===== src/rtl/wb_regfile_if.sv =====
// rtl/wb_regfile_if.sv - writeback / register-read bundle for wb_regfile
interface wb_regfile_if #(
    parameter int XLEN           = 32,
    parameter int REG_ADDR_WIDTH = 5
);
    logic                      alu_valid;
    logic [REG_ADDR_WIDTH-1:0] alu_rd;
    logic [XLEN-1:0]           alu_val;

    logic                      ld_valid;
    logic [REG_ADDR_WIDTH-1:0] ld_rd;
    logic [2:0]                ld_funct3;
    logic [1:0]                ld_offset;
    logic [XLEN-1:0]           ld_data;
    logic                      ld_ready;

    logic                      iss_valid;
    logic [REG_ADDR_WIDTH-1:0] iss_rd;

    logic [REG_ADDR_WIDTH-1:0] rs1_addr;
    logic [REG_ADDR_WIDTH-1:0] rs2_addr;
    logic [XLEN-1:0]           rs1_val;
    logic [XLEN-1:0]           rs2_val;
    logic                      rs1_busy;
    logic                      rs2_busy;

    logic                      wb_valid;
    logic [REG_ADDR_WIDTH-1:0] wb_rd;

    modport master (
        output alu_valid, alu_rd, alu_val,
        output ld_valid, ld_rd, ld_funct3, ld_offset, ld_data,
        input  ld_ready,
        output iss_valid, iss_rd,
        output rs1_addr, rs2_addr,
        input  rs1_val, rs2_val, rs1_busy, rs2_busy,
        input  wb_valid, wb_rd
    );

    modport slave (
        input  alu_valid, alu_rd, alu_val,
        input  ld_valid, ld_rd, ld_funct3, ld_offset, ld_data,
        output ld_ready,
        input  iss_valid, iss_rd,
        input  rs1_addr, rs2_addr,
        output rs1_val, rs2_val, rs1_busy, rs2_busy,
        output wb_valid, wb_rd
    );
endinterface


===== src/rtl/wb_regfile.sv =====
// rtl/wb_regfile.sv - register file with ALU/load writeback, load-return FIFO and busy scoreboard
module wb_regfile #(
    parameter int XLEN           = 32,
    parameter int REG_CNT        = 32,
    parameter int REG_ADDR_WIDTH = 5,
    parameter int LD_FIFO_DEPTH  = 4
) (
    input  logic          clk,
    input  logic          rst,
    wb_regfile_if.slave   bus
);
    localparam int PTR_W = $clog2(LD_FIFO_DEPTH);
    localparam int CNT_W = PTR_W + 1;
    localparam logic [CNT_W-1:0] FULL_CNT = CNT_W'(LD_FIFO_DEPTH);

    logic [XLEN-1:0]           regs [REG_CNT];
    logic [REG_CNT-1:0]        busy;
    logic [REG_CNT-1:0]        busy_next;

    logic [REG_ADDR_WIDTH-1:0] fifo_rd   [LD_FIFO_DEPTH];
    logic [2:0]                fifo_f3   [LD_FIFO_DEPTH];
    logic [1:0]                fifo_off  [LD_FIFO_DEPTH];
    logic [XLEN-1:0]           fifo_data [LD_FIFO_DEPTH];
    logic [PTR_W-1:0]          wr_ptr;
    logic [PTR_W-1:0]          rd_ptr;
    logic [CNT_W-1:0]          count;

    logic                      full;
    logic                      empty;
    logic                      push;
    logic                      pop;
    logic [XLEN-1:0]           shifted;
    logic [XLEN-1:0]           load_val;
    logic                      load_ok;
    logic                      clr_en;
    logic [REG_ADDR_WIDTH-1:0] clr_rd;
    logic [XLEN-1:0]           commit_val;
    logic                      commit_we;

    assign full  = (count == FULL_CNT);
    assign empty = (count == '0);
    // ALU results always win the single write port; the FIFO head drains otherwise.
    assign pop   = !empty && !bus.alu_valid;
    // A full FIFO that is draining this cycle still has room for one incoming beat.
    assign push  = bus.ld_valid && (!full || pop);
    assign bus.ld_ready = !full;

    assign shifted = fifo_data[rd_ptr] >> {fifo_off[rd_ptr], 3'b000};

    // Extract and extend the loaded field; unknown encodings are dropped.
    always_comb begin
        load_val = '0;
        load_ok  = 1'b0;
        case (fifo_f3[rd_ptr])
            3'b000: begin load_val = {{(XLEN-8){shifted[7]}}, shifted[7:0]};    load_ok = 1'b1; end
            3'b100: begin load_val = {{(XLEN-8){1'b0}}, shifted[7:0]};          load_ok = 1'b1; end
            3'b001: begin load_val = {{(XLEN-16){shifted[15]}}, shifted[15:0]}; load_ok = 1'b1; end
            3'b101: begin load_val = {{(XLEN-16){1'b0}}, shifted[15:0]};        load_ok = 1'b1; end
            3'b010: begin load_val = shifted;                                   load_ok = 1'b1; end
            default: begin load_val = '0; load_ok = 1'b0; end
        endcase
    end

    // Select this cycle's commit; a dropped load still retires its rd from the scoreboard.
    always_comb begin
        clr_en     = bus.alu_valid || pop;
        clr_rd     = bus.alu_valid ? bus.alu_rd  : fifo_rd[rd_ptr];
        commit_val = bus.alu_valid ? bus.alu_val : load_val;
        commit_we  = (bus.alu_valid || (pop && load_ok)) && (clr_rd != '0);
    end

    // Read ports with same-cycle forwarding of the committing value.
    always_comb begin
        bus.rs1_val = regs[bus.rs1_addr];
        bus.rs2_val = regs[bus.rs2_addr];
        if (commit_we && clr_rd == bus.rs1_addr) bus.rs1_val = commit_val;
        if (commit_we && clr_rd == bus.rs2_addr) bus.rs2_val = commit_val;
        if (bus.rs1_addr == '0) bus.rs1_val = '0;
        if (bus.rs2_addr == '0) bus.rs2_val = '0;
        bus.rs1_busy = busy[bus.rs1_addr] && !(clr_en && clr_rd == bus.rs1_addr);
        bus.rs2_busy = busy[bus.rs2_addr] && !(clr_en && clr_rd == bus.rs2_addr);
    end

    // Scoreboard update: clear on retire, then set on issue so issue wins a tie.
    always_comb begin
        busy_next = busy;
        if (clr_en) busy_next[clr_rd] = 1'b0;
        if (bus.iss_valid && bus.iss_rd != '0) busy_next[bus.iss_rd] = 1'b1;
        busy_next[0] = 1'b0;
    end

    // Architectural register array; x0 is never written.
    always_ff @(posedge clk or posedge rst) begin
        if (rst) begin
            for (int i = 0; i < REG_CNT; i++) regs[i] <= '0;
        end else if (commit_we) begin
            regs[clr_rd] <= commit_val;
        end
    end

    // Busy bits, FIFO pointers/count and writeback record.
    always_ff @(posedge clk or posedge rst) begin
        if (rst) begin
            busy     <= '0;
            wr_ptr   <= '0;
            rd_ptr   <= '0;
            count    <= '0;
            bus.wb_valid <= 1'b0;
            bus.wb_rd    <= '0;
        end else begin
            busy <= busy_next;
            if (push) wr_ptr <= wr_ptr + 1'b1;
            if (pop)  rd_ptr <= rd_ptr + 1'b1;
            case ({push, pop})
                2'b10:   count <= count + 1'b1;
                2'b01:   count <= count - 1'b1;
                default: count <= count;
            endcase
            bus.wb_valid <= commit_we;
            bus.wb_rd    <= commit_we ? clr_rd : '0;
        end
    end

    // Load-return payload storage; validity is tracked by the pointers alone.
    always_ff @(posedge clk) begin
        if (push) begin
            fifo_rd[wr_ptr]   <= bus.ld_rd;
            fifo_f3[wr_ptr]   <= bus.ld_funct3;
            fifo_off[wr_ptr]  <= bus.ld_offset;
            fifo_data[wr_ptr] <= bus.ld_data;
        end
    end
endmodule


===== src/flat_wrapper.sv =====
// flat-port wrapper written by rule: the top's interface ports become plain ports
module wb_regfile_flat 
#(
    parameter int XLEN           = 32,
    parameter int REG_CNT        = 32,
    parameter int REG_ADDR_WIDTH = 5,
    parameter int LD_FIFO_DEPTH  = 4
)
  (clk, rst, bus_alu_valid, bus_alu_rd, bus_alu_val, bus_ld_valid, bus_ld_rd, bus_ld_funct3, bus_ld_offset, bus_ld_data, bus_ld_ready, bus_iss_valid, bus_iss_rd, bus_rs1_addr, bus_rs2_addr, bus_rs1_val, bus_rs2_val, bus_rs1_busy, bus_rs2_busy, bus_wb_valid, bus_wb_rd);
  wb_regfile_if #(.XLEN(XLEN), .REG_ADDR_WIDTH(REG_ADDR_WIDTH)) bus_i ();
  input  logic clk;
  input  logic rst;
  input wire logic [$bits(bus_i.alu_valid)-1:0] bus_alu_valid;
  input wire logic [$bits(bus_i.alu_rd)-1:0] bus_alu_rd;
  input wire logic [$bits(bus_i.alu_val)-1:0] bus_alu_val;
  input wire logic [$bits(bus_i.ld_valid)-1:0] bus_ld_valid;
  input wire logic [$bits(bus_i.ld_rd)-1:0] bus_ld_rd;
  input wire logic [$bits(bus_i.ld_funct3)-1:0] bus_ld_funct3;
  input wire logic [$bits(bus_i.ld_offset)-1:0] bus_ld_offset;
  input wire logic [$bits(bus_i.ld_data)-1:0] bus_ld_data;
  output wire logic [$bits(bus_i.ld_ready)-1:0] bus_ld_ready;
  input wire logic [$bits(bus_i.iss_valid)-1:0] bus_iss_valid;
  input wire logic [$bits(bus_i.iss_rd)-1:0] bus_iss_rd;
  input wire logic [$bits(bus_i.rs1_addr)-1:0] bus_rs1_addr;
  input wire logic [$bits(bus_i.rs2_addr)-1:0] bus_rs2_addr;
  output wire logic [$bits(bus_i.rs1_val)-1:0] bus_rs1_val;
  output wire logic [$bits(bus_i.rs2_val)-1:0] bus_rs2_val;
  output wire logic [$bits(bus_i.rs1_busy)-1:0] bus_rs1_busy;
  output wire logic [$bits(bus_i.rs2_busy)-1:0] bus_rs2_busy;
  output wire logic [$bits(bus_i.wb_valid)-1:0] bus_wb_valid;
  output wire logic [$bits(bus_i.wb_rd)-1:0] bus_wb_rd;
  assign bus_i.alu_valid = bus_alu_valid;
  assign bus_i.alu_rd = bus_alu_rd;
  assign bus_i.alu_val = bus_alu_val;
  assign bus_i.ld_valid = bus_ld_valid;
  assign bus_i.ld_rd = bus_ld_rd;
  assign bus_i.ld_funct3 = bus_ld_funct3;
  assign bus_i.ld_offset = bus_ld_offset;
  assign bus_i.ld_data = bus_ld_data;
  assign bus_ld_ready = bus_i.ld_ready;
  assign bus_i.iss_valid = bus_iss_valid;
  assign bus_i.iss_rd = bus_iss_rd;
  assign bus_i.rs1_addr = bus_rs1_addr;
  assign bus_i.rs2_addr = bus_rs2_addr;
  assign bus_rs1_val = bus_i.rs1_val;
  assign bus_rs2_val = bus_i.rs2_val;
  assign bus_rs1_busy = bus_i.rs1_busy;
  assign bus_rs2_busy = bus_i.rs2_busy;
  assign bus_wb_valid = bus_i.wb_valid;
  assign bus_wb_rd = bus_i.wb_rd;
  wb_regfile #(.XLEN(XLEN), .REG_CNT(REG_CNT), .REG_ADDR_WIDTH(REG_ADDR_WIDTH), .LD_FIFO_DEPTH(LD_FIFO_DEPTH)) u_core (.clk(clk), .rst(rst), .bus(bus_i));
endmodule

===== config.mk =====
export PLATFORM = ihp-sg13g2
export DESIGN_NAME = wb_regfile_flat
export DESIGN_NICKNAME = d
export VERILOG_FILES = /design/src/rtl/wb_regfile_if.sv /design/src/rtl/wb_regfile.sv /design/src/flat_wrapper.sv
export SDC_FILE = /design/constraint.sdc
export NUM_CORES = 2
export LEC_CHECK = 0
export CORE_ASPECT_RATIO = 0.6
export CORE_MARGIN = 17
export CORE_UTILIZATION = 34
export DETAILED_ROUTE_END_ITERATION = 8
export DONT_BUFFER_PORTS = 1
export GPL_ROUTABILITY_DRIVEN = 0
export SLEW_MARGIN = 30
export SYNTH_ARGS = -nofsm -noshare
export SYNTH_HDL_FRONTEND = slang
export SYNTH_SLANG_ARGS = --single-unit

===== constraint.sdc =====
create_clock -name clk -period 47 [get_ports clk]
set_input_delay 2.35 -clock clk [delete_from_list [all_inputs] [get_ports clk]]
set_output_delay 2.35 -clock clk [all_outputs]
set_load 0.01 [all_outputs]

==> flow_summary.toml <==
[floorplan]
core_area_um2 = 350000
rows = 121
dieArea_um2 = 395000
die-width_um = 800
num_tap_cells = 0
die_y_extent_um = 494
boundary_pins = 172
initial_utilization = 0.342

[clock_tree]
cts_buffers = 192
clk_root_buffer_cell = "sg13g2_buf_16"
hold_buffers = 0
clock_tree_from_tritoncts = "done"
post_cts_resize_count = 0
clkSinkCount = 1204
clock_tree.buffer_depth = 4
clkLatencyLatePin_ps = 400
worst_setup_hold_path_clk_slew_ps = 20
h-tree-depth = 5
post_cts.repair.setup_buffers = 0

[sta]
report.final.hold_viol_count = 0
post-route-period-util = 0.168
setup_repair_after_global_routing_missed_its_margin = "false"
fanout_violations = 0
period_needed_ps = 7880
tightest_slew_ps = 1000
final-setup-viol-count = 0
finalHoldWorstSlack_ps = 294
setup_tns_ps = 0
max_freq_mhz = 127
fin_ws_ps = 39120
timing.final.max_slew_violations = 0
max_slew_margin = 0.601
final.setup_skew_ps = 19.7

[logic_synthesis]
synth.cell_area_um2 = 120000
ys_seq_elements = 1204
syn-instance-count = 5684
predominant_post_synthesis_flop_cell = "sg13g2_dfrbpq_1"
yosysSeqAreaShare = 0.493
yosysMostFrequentCell = "sg13g2_dfrbpq_1"
ys_top_cells_by_area = "sg13g2_dfrbpq_1, sg13g2_mux4_1, sg13g2_o21ai_1"
synth_area_leader_cell = "sg13g2_dfrbpq_1"
synthesis.area_per_instance_um2 = 21.1
post-synth-top-area-fraction = 0.493
synth.cells.most_frequent = "sg13g2_dfrbpq_1, sg13g2_o21ai_1, sg13g2_nand2_1, sg13g2_mux4_1, sg13g2_mux2_1"
synth_warnings = 1
synth.distinct_cells = 33

[run_status]
result_of_the_run = "completed"

[critical_path]
critPathLaunch = "bus_rs2_addr[2]"
critical_path.endpoint_type = "output port"
worstSetupPathType = "in -> out"
timing.critical_path.fanout_max = 8
timing.critical_path.from_type = "input port"
cp.arrival_ps = 5530
rr_startpoint = "u_core.rd_ptr[0]$_DFFE_PP0P_"
worstPathRequired_ps = 44650

[route]
wire_per_inst_um = 49.1
remaining_drc_errors = 0
initialDrtViolationCount = 3497
via_count = 49000
detail_route.first_pass.iterations = 6
antenna_violating_nets_post_route = 0
post_drt_via_cell_ratio = 7.82
routed_wirelength_mm = 307

[hold_path]
worst_hold_startpoint = "u_core.regs[191]$_DFFE_PP0P_"
hold_path.class = "reg -> reg"

[layout]
final_util = 0.366
flow.area_growth_from_synthesis_pct = 7.20
drive_gt1_frac = 0.0347
area_of_the_multi_input_gates_um2 = 52100
n_fill_cell = 21100
final_net_count = 6353
seqCellArea_um2 = 59000

[global_route]
antenna_found_initial = 6
first_global_vias = 48500
largest_net_degree_at_the_start_of_global_routing = 306
grt_remaining_overflow = 0
grt_first_pass_wirelength_mm = 418
track_usage = 0.0922

[pwr]
power_leakage_nw = 14800
vdd_drop_max_mv = 1.13
power.density_nw_per_um2 = 33.6

[placement]
dp_slack_ps = 39010
input_output_buffers = 0
place_hpwl_mm = 212

[flow_run]
timing.max_cap.violations = 0
-- final timing paths --
kind / slack, ps / cells past startpoint / endpoint
setup reg to reg: 42870 / 15 / u_core.regs[952]$_DFFE_PP0P_
hold reg to reg: 290 / 2 / u_core.regs[191]$_DFFE_PP0P_
min in group asynchronous: 2490 / 2 / u_core.regs[451]$_DFFE_PP0P_
max in group asynchronous: 42510 / 9 / u_core.regs[988]$_DFFE_PP0P_
setup / recovery: 39120 / 13 / bus_rs2_val[25]
hold / removal: 290 / 2 / u_core.regs[191]$_DFFE_PP0P_
-- area by class of cell --
cell class | count | area share
Sequential cell | 1204 | 0.460
Multi-Input combinational cell | 3724 | 0.406
Clock buffer | 201 | 0.0711
Timing Repair Buffer | 871 | 0.0498
Tie cell | 168 | 0.00950
Inverter | 93 | 0.00395
Clock inverter | 1 | 0.0000849
Antenna cell | 1 | 0.0000424
-- through the flow --
stage | instances | area, µm² | power [mW]
after floorplan | 5851 | 121000 | 3.14
after global placement | 5881 | 118000 | 3.29
after detailed placement | 5885 | 118000 | 3.34
after CTS | 6087 | 127000 | 4.29
after global routing | 6262 | 128000 | 4.45
final | 6263 | 128000 | 4.31
-- placed cells by master, fill, tap and decap left out, drive strengths merged --
cell type  synthesis  routed
nand3b             3       3
buf              662    1072
mux4             556     556
a22oi             76      76
xor2               1       1
a21oi             92      92
nor2b             49      49
xnor2             13      13
and2              27      27
o21ai           1144    1144
and3               5       5
or4                1       1
inv               93      94
tiehi              1     168
nand4              4       4
nand2           1111    1111
dfrbpq          1204    1204
nand2b            35      35
nor3              37      37
nand3             19      19
a221oi            66      66
or2               12      12
mux2             391     391
or3                3       3
antennanp          0       1
nor2              63      63
a21o              16      16
-- cells by family (layout without fill, tap and decap cells) --
logic type | count (synthesis) | in the layout | share of synthesized area
xor gates and xnor gates | 14 | 14 | 0.00170
muxes | 947 | 947 | 0.236
DFF | 1204 | 1204 | 0.493
and+or+nand+nor | 1369 | 1369 | 0.0865
other | 1 | 169 | 0.0000606
AOI/OAI and AO/OA | 1394 | 1394 | 0.110
buffers and inverters | 755 | 1166 | 0.0721
-- worst max-delay path, cell delays in order --
cell and delay (ps):
sg13g2_buf_8 70, sg13g2_buf_1 210, sg13g2_buf_1 250, sg13g2_buf_1 250, sg13g2_buf_1 330, sg13g2_xnor2_1 150, sg13g2_nor3_1 180, sg13g2_nand3_1 630
sg13g2_buf_1 260, sg13g2_buf_1 250, sg13g2_buf_1 190, sg13g2_buf_1 160, sg13g2_o21ai_1 240
-- flip-flops by register name, indices dropped and copies added (netlist names) --
name and cells:
u_core.regs 992, u_core.fifo_data 128, u_core.busy 31, u_core.fifo_rd 20, u_core.fifo_f3 12, u_core.fifo_off 8
u_core.bus.wb_rd 5, u_core.count 3, u_core.rd_ptr 2, u_core.wr_ptr 2, u_core.bus.wb_valid 1
-- power breakdown --
part | total (mW) | internal, mW | switching [mW]
Sequential | 2.22 | 2.01 | 0.213
Clock | 0.970 | 0.623 | 0.334
Combinational | 1.12 | 0.487 | 0.631
-- metal layers --
layer | track usage | wire [µm] | share of wire
Metal3 | 0.170 | 155000 | 0.50
Metal5 | 0.00120 | 1540 | 0.0050
Metal4 | 0.00158 | 10600 | 0.035
Metal2 | 0.198 | 140000 | 0.46
Power figures use the tool's default switching activity.
